<file path="src/rtl/lut_loader_if.sv">
// rtl/lut_loader_if.sv - Loader/read bus bundle for the lut_loader table
//
// Signals:
//   start   : one-cycle pulse that begins a full-table load
//   indata  : load byte stream (8 bits)
//   invalid : indata is valid this cycle
//   inready : loader accepts a byte this cycle (transfer = invalid & inready)
//   busy    : load in progress
//   done    : one-cycle pulse after the last entry is written
//   index   : read address from fetch/branch logic (4 bits)
//   out     : table[index], combinational read (10 bits)
// Modports:
//   master : byte source / reader side
//   slave  : the lut_loader table
interface lut_loader_if;
  logic       start;
  logic [7:0] indata;
  logic       invalid;
  logic       inready;
  logic       busy;
  logic       done;
  logic [3:0] index;
  logic [9:0] out;

  modport master (
    output start, indata, invalid, index,
    input  inready, busy, done, out
  );

  modport slave (
    input  start, indata, invalid, index,
    output inready, busy, done, out
  );
endinterface

</file>
<file path="src/rtl/lut_loader.sv">
// rtl/lut_loader.sv - Writable 16x10 PC-target / data-address table with byte-stream loader
//
// Ports:
//   clk : system clock, all state updates on the rising edge
//   rst : asynchronous, active-high reset (table back to all 10'd1, FSM idle)
//   bus : lut_loader_if.slave
//         start/indata/invalid in, inready/busy/done out (loader side)
//         index in, out out (combinational read side)
//
// A load consumes exactly 32 bytes: for each entry 0..15 a low byte (bits 7:0)
// then a high byte whose bits 1:0 become entry bits 9:8.
module lut_loader (
  input  logic           clk,
  input  logic           rst,
  lut_loader_if.slave    bus
);

  localparam int ENTRIES = 16;
  localparam int WIDTH   = 10;

  typedef enum logic [1:0] {
    IDLE = 2'd0,
    LO   = 2'd1,
    HI   = 2'd2,
    FIN  = 2'd3
  } state_t;

  state_t           state;
  state_t           state_nxt;
  logic [3:0]       ptr;
  logic [7:0]       low;
  logic [WIDTH-1:0] tbl [ENTRIES];
  logic             xfer;

  assign xfer = bus.invalid & bus.inready;

  // Read port: the old value is seen during the write cycle because the
  // table only changes on the clock edge.
  assign bus.out = tbl[bus.index];

  // State register
  always_ff @(posedge clk or posedge rst) begin
    if (rst) begin
      state <= IDLE;
    end else begin
      state <= state_nxt;
    end
  end

  // Next-state logic; start is only looked at in IDLE, so a pulse during a
  // load or in FIN does not restart anything.
  always_comb begin
    state_nxt = state;
    case (state)
      IDLE: if (bus.start) state_nxt = LO;
      LO:   if (xfer)      state_nxt = HI;
      HI:   if (xfer)      state_nxt = (ptr == 4'd15) ? FIN : LO;
      FIN:                 state_nxt = IDLE;
      default:             state_nxt = IDLE;
    endcase
  end

  // Output logic
  always_comb begin
    bus.inready = 1'b0;
    bus.busy    = 1'b0;
    bus.done    = 1'b0;
    case (state)
      LO, HI: begin
        bus.inready = 1'b1;
        bus.busy    = 1'b1;
      end
      FIN:     bus.done = 1'b1;
      default: ;
    endcase
  end

  // Datapath: pointer, low-byte holding register and the table itself.
  // The pointer stops at 15 on the final write instead of wrapping.
  always_ff @(posedge clk or posedge rst) begin
    if (rst) begin
      ptr <= 4'd0;
      low <= 8'd0;
      for (int i = 0; i < ENTRIES; i++) begin
        tbl[i] <= WIDTH'(1);
      end
    end else begin
      if (state == IDLE && bus.start) begin
        ptr <= 4'd0;
      end
      if (state == LO && xfer) begin
        low <= bus.indata;
      end
      if (state == HI && xfer) begin
        tbl[ptr] <= {bus.indata[1:0], low};
        if (ptr != 4'd15) begin
          ptr <= ptr + 4'd1;
        end
      end
    end
  end

endmodule

</file>
<file path="src/flat_wrapper.sv">
// flat-port wrapper written by rule: the top's interface ports become plain ports
module lut_loader_flat 
  (clk, rst, bus_start, bus_indata, bus_invalid, bus_index, bus_inready, bus_busy, bus_done, bus_out);
  lut_loader_if bus_i ();
  input  logic clk;
  input  logic rst;
  input wire logic [$bits(bus_i.start)-1:0] bus_start;
  input wire logic [$bits(bus_i.indata)-1:0] bus_indata;
  input wire logic [$bits(bus_i.invalid)-1:0] bus_invalid;
  input wire logic [$bits(bus_i.index)-1:0] bus_index;
  output wire logic [$bits(bus_i.inready)-1:0] bus_inready;
  output wire logic [$bits(bus_i.busy)-1:0] bus_busy;
  output wire logic [$bits(bus_i.done)-1:0] bus_done;
  output wire logic [$bits(bus_i.out)-1:0] bus_out;
  assign bus_i.start = bus_start;
  assign bus_i.indata = bus_indata;
  assign bus_i.invalid = bus_invalid;
  assign bus_i.index = bus_index;
  assign bus_inready = bus_i.inready;
  assign bus_busy = bus_i.busy;
  assign bus_done = bus_i.done;
  assign bus_out = bus_i.out;
  lut_loader u_core (.clk(clk), .rst(rst), .bus(bus_i));
endmodule
</file>
<file path="config.mk">
export PLATFORM = asap7
export DESIGN_NAME = lut_loader_flat
export DESIGN_NICKNAME = d
export VERILOG_FILES = /design/src/rtl/lut_loader_if.sv /design/src/rtl/lut_loader.sv /design/src/flat_wrapper.sv
export SDC_FILE = /design/constraint.sdc
export NUM_CORES = 1
export LEC_CHECK = 0
export ABC_CLOCK_PERIOD_IN_PS = 2040
export BUFFER_PORTS_ARGS = -buffer_cell BUFx2_ASAP7_75t_R
export CAP_MARGIN = 30
export CORE_MARGIN = 1
export CORE_UTILIZATION = 40
export CORNER = TC
export CTS_CLUSTER_DIAMETER = 20
export DETAILED_ROUTE_END_ITERATION = 10
export PLACE_DENSITY = 0.65
export REMOVE_ABC_BUFFERS = 1
export SLEW_MARGIN = 10
export SYNTH_ARGS = -nofsm -noshare
export SYNTH_HDL_FRONTEND = slang
export SYNTH_SLANG_ARGS = --single-unit
</file>
<file path="constraint.sdc">
# times in ps, capacitances in fF
create_clock -name clk -period 2040 [get_ports clk]
set_clock_uncertainty 5 [all_clocks]
set_input_delay 102 -clock clk [delete_from_list [all_inputs] [get_ports clk]]
set_output_delay 102 -clock clk [all_outputs]
set_load 0.5 [all_outputs]
</file>
Yosys cells after proc, flatten, opt, wreduce, memory -nomap -nowiden --
Index checks and enable logic that the tools add are counted. Widths: inputs -> output; s select.
Word-level totals: bits in registers 174, bits in latches 0, bits in writable memories 0, bits in read-only memories 0, input bits 16, output and inout bits 13, word-level logic and storage cells 57, memories kept 0
Operators by class: $add $sub $neg 1, multipliers 0, divide/modulo/power cells 0, order comparisons 3, equality and inequality tests 8, shifts and indexed selects 0, muxes and demuxes 16, bitwise operators 3, reductions and logical operators 7
Operators by type and width (number):
- $bwmux 160 | 1
- $bmux 10 s4 | 1
- $demux 10 s4 | 1
- $mux 10 | 3
- $mux 4 | 3
- $ge 5x5->1 const B | 2
- $not 4->5 | 2
- $mux 2 | 4
- $pmux 2 s4 | 1
- $lt 5x1->1 const B | 1
- $add 4x1->4 const B | 1
- $eq 2x2->1 const B | 2
- $eq 4x4->1 const B | 1
- $logic_and 1x1->1 | 4
- $ne 2x1->1 const B | 2
- $ne 4x4->1 const B | 1
- $reduce_and 3->1 | 1
- $eq 2x1->1 const B | 1
- $logic_not 2->1 | 1
- $mux 1 | 2
- $ne 2x2->1 const B | 1
- $reduce_or 2->1 | 1
- $and 1x1->1 | 1

Longest topological paths before layout --
Gate-level depths: netlist (run 1).
word-level depth 6, gate-level depth with buffers 7, mapped depth without buffers 4

Worst setup path before layout (run 1) --
Ideal clock, no wire load.
kind input-to-output, start input bus_index[1], end output bus_out[8], data arrival time 266.6 ps, slack 1666.4 ps, cell stages on the path 6, buffers on the path 2, cell sequence BUFx3 -> BUFx2 -> NAND2x1 -> OA211x2 -> OA33x2 -> AND2x2
On the way: longest elaborated chain between the ends 4
RTL lines:
- start, declared | line flat_wrapper.sv:10 | input wire logic [$bits(bus_i.index)-1:0] bus_index;
- $not 4->5 (not written as such) | line lut_loader.sv:39 | assign bus.out = tbl[bus.index];
- $bmux 10 s4 | line lut_loader.sv:39
- $mux 10 (not written as such) (2 in a row) | line lut_loader.sv:39
- end, declared | line flat_wrapper.sv:14 | output wire logic [$bits(bus_i.out)-1:0] bus_out;
No other way between the ends. The select of a mux whose other input is x is not followed.

Final worst setup path (run 1) --
start input bus_index[1], end output bus_out[3]
The elaborated chain is that of the path after synthesis.

==> run metrics, run 1 <==
Hold Slack=29.3 ps; largest area contributor in the netlist=DFFASRHQNx1; synth-to-layout area growth=8.92%; register bit total from synthesis=174; vias in the first global route=8156; CP Capture Type=output port; # clock sinks=174; CTS tree=done; Rel. slew slack=0.154; I/O Buffers=28; clk slew on worst S/H paths=18 ps; PostCTS Resize Cnt=0; DRC viols=0; Final Instance Area=151 um2; Routed Antenna Nets=0; Synth cell types=35; H-tree levels=4; setup TNS=0 ps; grt total ovfl=0; Yosys top cell area share=0.475; type of the worst min-delay path=in2async; Power Dens Cells=1850 nW/um2; Die Area=426 um2; initial DRC count=360; final number of hold-violating endpoints=0; final wirelength=3.28 mm; placed insts=1204; DP Area=146 um2; post-synthesis cell area=139 um2; die height=20.6 um; drt first pass iters=4; synth top area cells=DFFASRHQNx1, AOI21x1, NAND2x1; global-route wire length before repair=4.89 mm; Die Width=20.6 um; share of cells above drive strength 1=0.326; Lkg Pwr=119 nW; Rows=68; M3 wire length=1.53 mm; CTS Buffer Depth=2; CTS hold repair buffers=0; fin util=0.444; Vias=9552; Max Cap Viol=0; Setup WS post-layout=1403 ps; Layout Cells excl Fill=1237; dpl hpwl=2.15 mm; CTS buffer count=17; Crit Path Max Fanout=97; routed length on M2=1.33 mm; sequential area share after synthesis=0.475; synthesized area per cell=0.147 um2; DR WL/cell=2.65 um; GR Util All Layers=0.0923; final period utilization=0.312; Antenna diodes=0; pin count of the biggest net entering global routing=117; Final GP Congestion=0.580; Final Critical Period=637 ps; outcome=completed; worst IR drop on VDD=0.718 mV; RSZ-0062 raised after global routing=no; Worst setup SP type=primary input; Ys Warns=1; Initial Utilization=0.407; final setup fails=0; core area=341 um2; Syn Inst Count=946; post-CTS setup buffers=0; fmax=1.57 GHz; worst-margin pin slew=271 ps; Worst EP required=1933 ps; M4 WL=387 um; Nets=1104; WP data arrival=530 ps; io pins=29; max-slew violation count=0; total chip power=0.280 mW; dpl ws=1434 ps; detail-routed via count per cell=7.72; root buffer selected by CTS=BUFx4; Clock Latency Late Sink=87 ps; CP Class=in2out
[flip-flops by register name, indices dropped and copies added, names as in the netlist]
name,cells
u_core.low,8
u_core.ptr,4
u_core.state,2
u_core.tbl,160
[layer usage]
metal | GRT usage | up-vias | part of all wire
M1 | - | 3286 | -
M5 | 0.0118 | 0 | 0.0079
M4 | 0.0262 | 35 | 0.12
M3 | 0.174 | 659 | 0.47
M6 | 0 | 0 | 0
M7 | 0 | - | 0
M2 | 0.241 | 5572 | 0.40
[cell usage in the layout, fill, tap and decap left out, types with 3 or more instances in the layout]
| cell type | netlist | layout |
|---|---|---|
| DFFASRHQNx1 | 174 | 174 |
| AOI21x1 | 120 | 120 |
| OR5x1 | 5 | 5 |
| OR3x1 | 7 | 7 |
| BUFx2 | 58 | 28 |
| BUFx8 | 0 | 3 |
| OA21x2 | 48 | 48 |
| INVx6 | 0 | 4 |
| AO21x1 | 7 | 7 |
| INVx4 | 0 | 5 |
| TIEHIx1 | 1 | 174 |
| AND2x4 | 7 | 7 |
| NAND2x2 | 3 | 3 |
| AND2x2 | 108 | 108 |
| OR4x1 | 7 | 7 |
| BUFx3 | 9 | 3 |
| OA211x2 | 81 | 81 |
| INVx1 | 92 | 91 |
| OR2x2 | 18 | 18 |
| OA33x2 | 20 | 20 |
| NAND2x1 | 115 | 115 |
| AND3x1 | 31 | 31 |
| NOR2x1 | 5 | 5 |
| BUFx10 | 0 | 17 |
[worst max-delay path: stages]
cell and delay [ps]:
BUFx4 84, BUFx3 115, NAND2x1 18, OA211x2 46, OA33x2 42, AND2x2 22, BUFx2 18
[synth_stat cells (all sizes together)]
library cell and instances:
AO22 2, TIEHI 1, OR3 7, AND4 2, AOI211 1, XOR2 1
AND3 33, NAND3 1, INV 93, AO33 1, DFFASRHQN 174, OR5 5
BUF 83, AND2 115, OAI21 1, NOR2 5, OR4 7, NAND2 118
AOI21 120, AND5 1, OA211 81, OA21 48, AO21 7, OR2 19
OA33 20
[path summary, 6_finish.rpt]
kind | from | endpoint | slack [ps] | depth (start not counted)
max | bus_index[1] | bus_out[3] | 1403 | 7
min | rst | u_core.tbl[48] | 29 | 2
max reg2reg | u_core.state[1] | u_core.tbl[119] | 1622 | 4
min reg2reg | u_core.tbl[100] | u_core.tbl[100] | 53 | 1
max in group asynchronous | rst | u_core.tbl[60] | 1773 | 4
min in group clk | bus_indata[2] | u_core.low[2] | 33 | 2
[cells by family after synthesis]
group | after synthesis | synth area share
AOI/OAI and AO/OA | 281 | 0.234
xor gates and xnor gates | 1 | 0.00115
buffers and inverters | 176 | 0.0814
DFF | 174 | 0.475
other | 1 | 0.000315
and+or+nand+nor | 313 | 0.208
[layout make-up]
cell class	count	area, um2
fillers	1714	190
inverters	93	4.13
repair buffers	33	2.92
well taps	136	3.97
clock inverters	10	0.962
clock buffers	22	4.17
flip-flops and latches	174	66.0
multi-input cells	595	61.6
tie cells	174	7.61
[where the power goes]
group	switching, mW	total [mW]	internal [mW]
registers	0.0269	0.132	0.105
logic	0.0338	0.0633	0.0295
clock network	0.0407	0.0851	0.0443
Note: power is estimated with default switching activity, not from simulation.
==> run 2, diff against run 1 <==
--- a/config.mk
+++ b/config.mk
@@ -5,7 +5,8 @@
 export SDC_FILE = /design/constraint.sdc
 export NUM_CORES = 1
 export LEC_CHECK = 0
-export ABC_CLOCK_PERIOD_IN_PS = 2040
+export ABC_AREA = 1
+export ABC_CLOCK_PERIOD_IN_PS = 560
 export BUFFER_PORTS_ARGS = -buffer_cell BUFx2_ASAP7_75t_R
 export CAP_MARGIN = 30
 export CORE_MARGIN = 1
@@ -13,7 +14,7 @@
 export CORNER = TC
 export CTS_CLUSTER_DIAMETER = 20
 export DETAILED_ROUTE_END_ITERATION = 10
-export PLACE_DENSITY = 0.65
+export PLACE_DENSITY = 0.67
 export REMOVE_ABC_BUFFERS = 1
 export SLEW_MARGIN = 10
 export SYNTH_ARGS = -nofsm -noshare
==> constraint.sdc (replaced) <==
# times in ps, capacitances in fF
create_clock -name clk -period 560 [get_ports clk]
set_clock_uncertainty 5 [all_clocks]
set_input_delay 28 -clock clk [delete_from_list [all_inputs] [get_ports clk]]
set_output_delay 28 -clock clk [all_outputs]
set_load 0.5 [all_outputs]
==> run 2 against run 1 <==
The run now ends with hold timing unresolved. Synthesized cell count increased by 20%. Largest cell class is now multi-input gates. Critical endpoint is now u_core.tbl[33]. Non-clock buffer count grew 54. Final area up 12%.
==> run metrics, run 2 <==
max-slew violation count=0 (unchanged); Rows=72 (+5.9%); global-route wire length before repair=5.85 mm (+20%); slowest stage delay, CP=105 ps (-10 ps); Max Cap Viol=0 (unchanged); max reg flops=160 (unchanged); CTS Buffer Depth=2 (unchanged); Syn Inst Count=1139 (+20%); Ys Warns=1 (unchanged); Antenna diodes=0 (unchanged); clk slew on worst S/H paths=19 ps (about the same); synth cell count leaders=NAND2x1, DFFASRHQNx1, AO21x1, OR4x1, AOI21x1; Largest regs=u_core.tbl x160, u_core.low x8, u_core.ptr x4; pin count of the biggest net entering global routing=94 (-20%); Yosys top cell area share=0.425 (-0.0501); detail-routed via count per cell=7.96 (+3.1%); GR Util All Layers=0.0975 (+0.00525); Seq. cell area=66.0 um2 (unchanged); H-tree levels=4 (unchanged); post-synthesis cell area=155 um2 (+12%); WP data arrival=443 ps (-87 ps); die height=21.7 um (+5.2%); Final Critical Period=382 ps; root buffer selected by CTS=BUFx4; commonest non-fill, non-tap cells in the layout=NAND2x1, DFFASRHQNx1, TIEHIx1; Worst setup SP type=flop; CP Class=reg2reg; crit path buf inv count=1 (-2); sequential area share after synthesis=0.425 (-0.0501); M4 Usage GRT=0.0239 (-0.00236); register bit total from synthesis=174 (unchanged); M3 GRT Util=0.202 (+0.0278); PostCTS Resize Cnt=0 (unchanged); CTS tree=done; top_reg_cell synth=DFFASRHQNx1; violated checks=hold timing; largest area contributor in the netlist=DFFASRHQNx1; routed length on M2=1.36 mm (+2.1%); synth top area cells=DFFASRHQNx1, NAND2x1, AO21x1; Die Area=471 um2 (+11%); Clock Latency Late Sink=88 ps (about the same); dpl hpwl=2.06 mm (-4.3%); register name with the most flops=u_core.tbl; Die Width=21.7 um (+5.2%); core area=382 um2 (+12%); total chip power=1.32 mW (+370%); setup TNS=0 ps (unchanged); synthesized area per cell=0.136 um2 (-7.1%); type of the worst min-delay path=in2async; Power Dens Cells=7800 nW/um2 (+320%); slowest cell on the critical path=NAND2x1; final setup fails=0 (unchanged); synth-to-layout area growth=9.01% (about the same); worst-margin pin slew=259 ps (-11.5 ps); # clock sinks=174 (unchanged); area of the multi-input gates=78.0 um2 (+27%); Rel. slew slack=0.190 (+0.0359); Worst EP required=621 ps (-1312 ps); Lkg Pwr=120 nW (+1.1%); Initial Utilization=0.406 (-0.000839); M3 wire length=1.94 mm (+26%); final period utilization=0.682; critical path cell sequence=INVx1, AND3x1, NAND2x1, OA21x2, NOR2x1; RSZ-0062 raised after global routing=no; most common cell after layout, fill and taps aside=NAND2x1; final number of hold-violating endpoints=5 (+5); drt first pass iters=4 (unchanged); Top Usage Layer GRT=M2; worst IR drop on VDD=3.23 mV (+350%); DRC viols=0 (unchanged); Routed Antenna Nets=0 (unchanged); outcome=finished with violations; most common cell in the netlist=NAND2x1; Final GP Congestion=0.547 (-5.6%); initial DRC count=307 (-15%); Crit Path Max Fanout=30 (-69%); Synth cell types=27 (-23%); # fillers=1917 (+12%); io pins=29 (unchanged); GR Util M2=0.234 (-0.00796); Worst path top cell family by delay=simple AND/OR/NAND/NOR gates; M4 WL=483 um (+25%); I/O Buffers=28 (unchanged); ys async rst share=1.00 (unchanged); DR WL/cell=2.64 um (-0.22%); share of cells above drive strength 1=0.136 (-0.190); fmax=2.62 GHz; vias in the first global route=10178 (+25%); grt total ovfl=0 (unchanged); Hold Slack=-6.02 ps (-35.3 ps); CTS buffer count=17 (unchanged); CP Capture Type=flop; Vias=11533 (+21%); final wirelength=3.83 mm (+17%); Nets=1309 (+19%)
==> run 2: through the flow <==
step	hold slack [ps]	cell area, um2	cells	worst slack (ps)	utilization
3_5_place_dp	47.9	162	1386	191	0.424
3_3_place_gp	47.8	162	1386	193	0.424
4_1_cts	0.811	169	1448	184	0.443
6_report	-6.02	169	1449	178	0.443
2_1_floorplan	30.9	153	1187	-160	-
5_1_grt	0.900	169	1449	169	0.443
==> run 2: worst paths after layout <==
check	slack [ps]	start	depth (start not counted)	to
max in group asynchronous	421	rst	5	u_core.ptr[3]
max	178	u_core.state[1]	5	u_core.tbl[33]
min	-6	rst	4	u_core.tbl[118]
min in group clk	6	bus_indata[7]	5	u_core.low[7]
min reg2reg	64	u_core.tbl[53]	2	u_core.tbl[53]
max reg2reg	178	u_core.state[1]	5	u_core.tbl[33]
==> run 2: layout make-up <==
type | count | area share
Multi-Input combinational cell | 807 | 0.461
Sequential cell | 174 | 0.390
Tie cell | 174 | 0.0449
Timing Repair Buffer | 87 | 0.0412
Clock buffer | 23 | 0.0260
Tap cell | 144 | 0.0248
Inverter | 32 | 0.00878
Clock inverter | 8 | 0.00379
==> run 2: per-layer routing <==
| layer | part of all wire | vias up |
|---|---|---|
| M4 | 0.13 | 59 |
| M1 | - | 4042 |
| M6 | 0 | 0 |
| M2 | 0.35 | 6518 |
| M5 | 0.014 | 0 |
| M3 | 0.51 | 914 |
| M7 | 0 | - |
==> run 2: cell families after synthesis <==
kind of cell,count (synthesis),synth area share
and+or+nand+nor,449,0.265
DFF,174,0.425
other,1,0.000282
buffers and inverters,157,0.0727
AOI/OAI and AO/OA,357,0.236
xor gates and xnor gates,1,0.00103
==> run 2: tightest hold or removal path, cell delays in order <==
cell	delay, ps
BUFx2	15
BUFx2	17
BUFx2	20
INVx4	27
==> run 2: power breakdown <==
part | leakage, nW | total [mW] | switching [mW] | internal (mW)
logic | 78.0 | 0.439 | 0.275 | 0.164
registers | 34.7 | 0.572 | 0.105 | 0.467
clock network | 7.21 | 0.310 | 0.143 | 0.167
total | 120 | 1.32 | 0.523 | 0.798
==> run 2: what timing repair did <==
action | 4_1_cts | 5_1_grt
endpoints found under the hold margin | 54 | 1
hold buffers | 31 | 1
setup buffers | 0 | 0
==> run 3, diff against run 2 <==
--- a/config.mk
+++ b/config.mk
@@ -6,7 +6,7 @@
 export NUM_CORES = 1
 export LEC_CHECK = 0
 export ABC_AREA = 1
-export ABC_CLOCK_PERIOD_IN_PS = 560
+export ABC_CLOCK_PERIOD_IN_PS = 350
 export BUFFER_PORTS_ARGS = -buffer_cell BUFx2_ASAP7_75t_R
 export CAP_MARGIN = 30
 export CORE_MARGIN = 1
==> constraint.sdc (replaced) <==
# times in ps, capacitances in fF
create_clock -name clk -period 350 [get_ports clk]
set_clock_uncertainty 5 [all_clocks]
set_input_delay 17.5 -clock clk [delete_from_list [all_inputs] [get_ports clk]]
set_output_delay 17.5 -clock clk [all_outputs]
set_load 0.5 [all_outputs]
==> run 3 against run 2 <==
The flow now finishes without violations. Combinational power up 64%. Sequential share of layout area down 0.64 points. Cell count up 1.9%. Sequential cell count unchanged. Via count up 1.8%. Setup slack worse by 140 ps. Wire length up 0.94%. First-iteration DRC count up 3.9%. Core utilization up 0.74 points. Die area unchanged. Largest cell class unchanged.
==> run metrics, run 3 (same netlist as run 2, synthesis figures left out) <==
Worst EP required=412 ps (-209 ps); M4 WL=444 um (-8.1%); total chip power=2.13 mW (+62%); outcome=completed; detail-routed via count per cell=7.95 (-0.13%); core area=382 um2 (unchanged); global-route wire length before repair=5.96 mm (+1.9%); most common cell after layout, fill and taps aside=NAND2x1; reg2reg path depth=5 (unchanged); M3 wire length=2.02 mm (+4.1%); drt first pass iters=4 (unchanged); Seq. cell area=66.0 um2 (unchanged); Rel. slew slack=0.471 (+0.281); die height=21.7 um (unchanged); Die Width=21.7 um (unchanged); Cells on Worst Hold Path=5; Die Area=471 um2 (unchanged); Largest regs=u_core.tbl x160, u_core.low x8, u_core.ptr x4; CP Class=reg2reg; Nets=1336 (+2.1%); commonest non-fill, non-tap cells in the layout=NAND2x1, DFFASRHQNx1, TIEHIx1; worst IR drop on VDD=4.46 mV (+38%); CP Capture Type=flop; GR Util All Layers=0.0991 (+0.00162); final period utilization=0.887 (+0.205); final wirelength=3.87 mm (+0.94%); Rows=72 (unchanged); clk slew on worst S/H paths=19 ps (about the same); area of the multi-input gates=78.0 um2 (unchanged); register name with the most flops=u_core.tbl; Vias=11741 (+1.8%); initial DRC count=319 (+3.9%); dpl hpwl=2.13 mm (+3.5%); routed length on M2=1.35 mm (-0.22%); final setup fails=0 (unchanged); Crit Path Max Fanout=41 (+37%); internal reg-to-reg setup slack=40 ps (-139 ps); Clock Latency Late Sink=88 ps (about the same); CTS buffer count=17 (unchanged); Worst setup SP type=flop; final number of hold-violating endpoints=0 (-5); worst-margin pin slew=169 ps (-89.8 ps); max-slew violation count=0 (unchanged); RSZ-0062 raised after global routing=no; Routed Antenna Nets=0 (unchanged); Final Critical Period=310 ps (-71.3 ps); root buffer selected by CTS=BUFx4; io pins=29 (unchanged); Max Cap Viol=0 (unchanged); vias in the first global route=10394 (+2.1%); # clock sinks=174 (unchanged); Power Dens Cells=12400 nW/um2 (+59%); type of the worst min-delay path=in2reg; placed insts=1403 (+1.2%); DRC viols=0 (unchanged); share of cells above drive strength 1=0.154 (+0.0182); post-CTS setup buffers=0 (unchanged); synth-to-layout area growth=10.8%; grt total ovfl=0 (unchanged); WP data arrival=372 ps (-71 ps); max reg flops=160 (unchanged); # fillers=1951 (+1.8%); Antenna diodes=0 (unchanged); Layout Cells excl Fill=1477 (+1.9%); DR WL/cell=2.62 um (-0.97%); CTS Buffer Depth=2 (unchanged); Lkg Pwr=125 nW (+4.1%); Initial Utilization=0.406 (unchanged); pin count of the biggest net entering global routing=83 (-12%); I/O Buffers=28 (unchanged); H-tree levels=4 (unchanged); fmax=3.22 GHz (+23%); CTS tree=done; Final GP Congestion=0.558 (+1.9%)
## run 3: area by class of cell
class,count,share of cell area
Clock buffer,22,0.0242
Clock inverter,10,0.00559
Inverter,32,0.00864
Multi-Input combinational cell,807,0.453
Sequential cell,174,0.383
Tap cell,144,0.0244
Tie cell,174,0.0442
Timing Repair Buffer,114,0.0565
## run 3: per-layer routing
| metal | up-vias | global-route usage | part of all wire |
|---|---|---|---|
| M1 | 4097 | - | - |
| M2 | 6705 | 0.238 | 0.35 |
| M3 | 880 | 0.210 | 0.52 |
| M4 | 53 | 0.0178 | 0.11 |
| M5 | 3 | 0.0150 | 0.013 |
| M6 | 3 | 0 | 0 |
| M7 | - | 0 | 0.00052 |
## run 3: repair_timing
action / 4_1_cts / 5_1_grt
gates resized for setup: 0 / 0
hold buffers: 40 / 2
endpoints found under the hold margin: 189 / 11
## run 3: worst paths after layout
kind,startpoint,endpoint
hold reg to reg,u_core.tbl[55],u_core.tbl[55]
setup / recovery,u_core.state[1],u_core.tbl[60]
min in group asynchronous,rst,u_core.tbl[95]
setup reg to reg,u_core.state[1],u_core.tbl[60]
max in group asynchronous,rst,u_core.tbl[10]
hold / removal,bus_indata[1],u_core.tbl[9]
## run 3: metrics by stage
stage               setup TNS, ps  setup WS [ps]  utilization  hold WS (ps)  cell area (um2)
global route                    0           29.3        0.451          4.08              172
floorplan                  -62360           -360            -          20.4              153
detailed placement              0           51.7        0.429          37.5              164
finish                          0           39.6        0.451          7.35              172
CTS                             0           47.8        0.450         0.273              172
global placement                0           56.0        0.429          37.3              164
## run 3: where the power goes
| group | leakage (nW) | internal (mW) | switching, mW |
|---|---|---|---|
| registers | 34.7 | 0.746 | 0.167 |
| clock network | 7.30 | 0.258 | 0.242 |
| logic | 82.8 | 0.276 | 0.445 |
## run 3: critical path: stages, from the launching register on
cell,delay [ps]
DFFASRHQNx1,88
NOR2x2,28
NAND2x2,27
BUFx3,59
OR4x1,54
NAND2x1,13
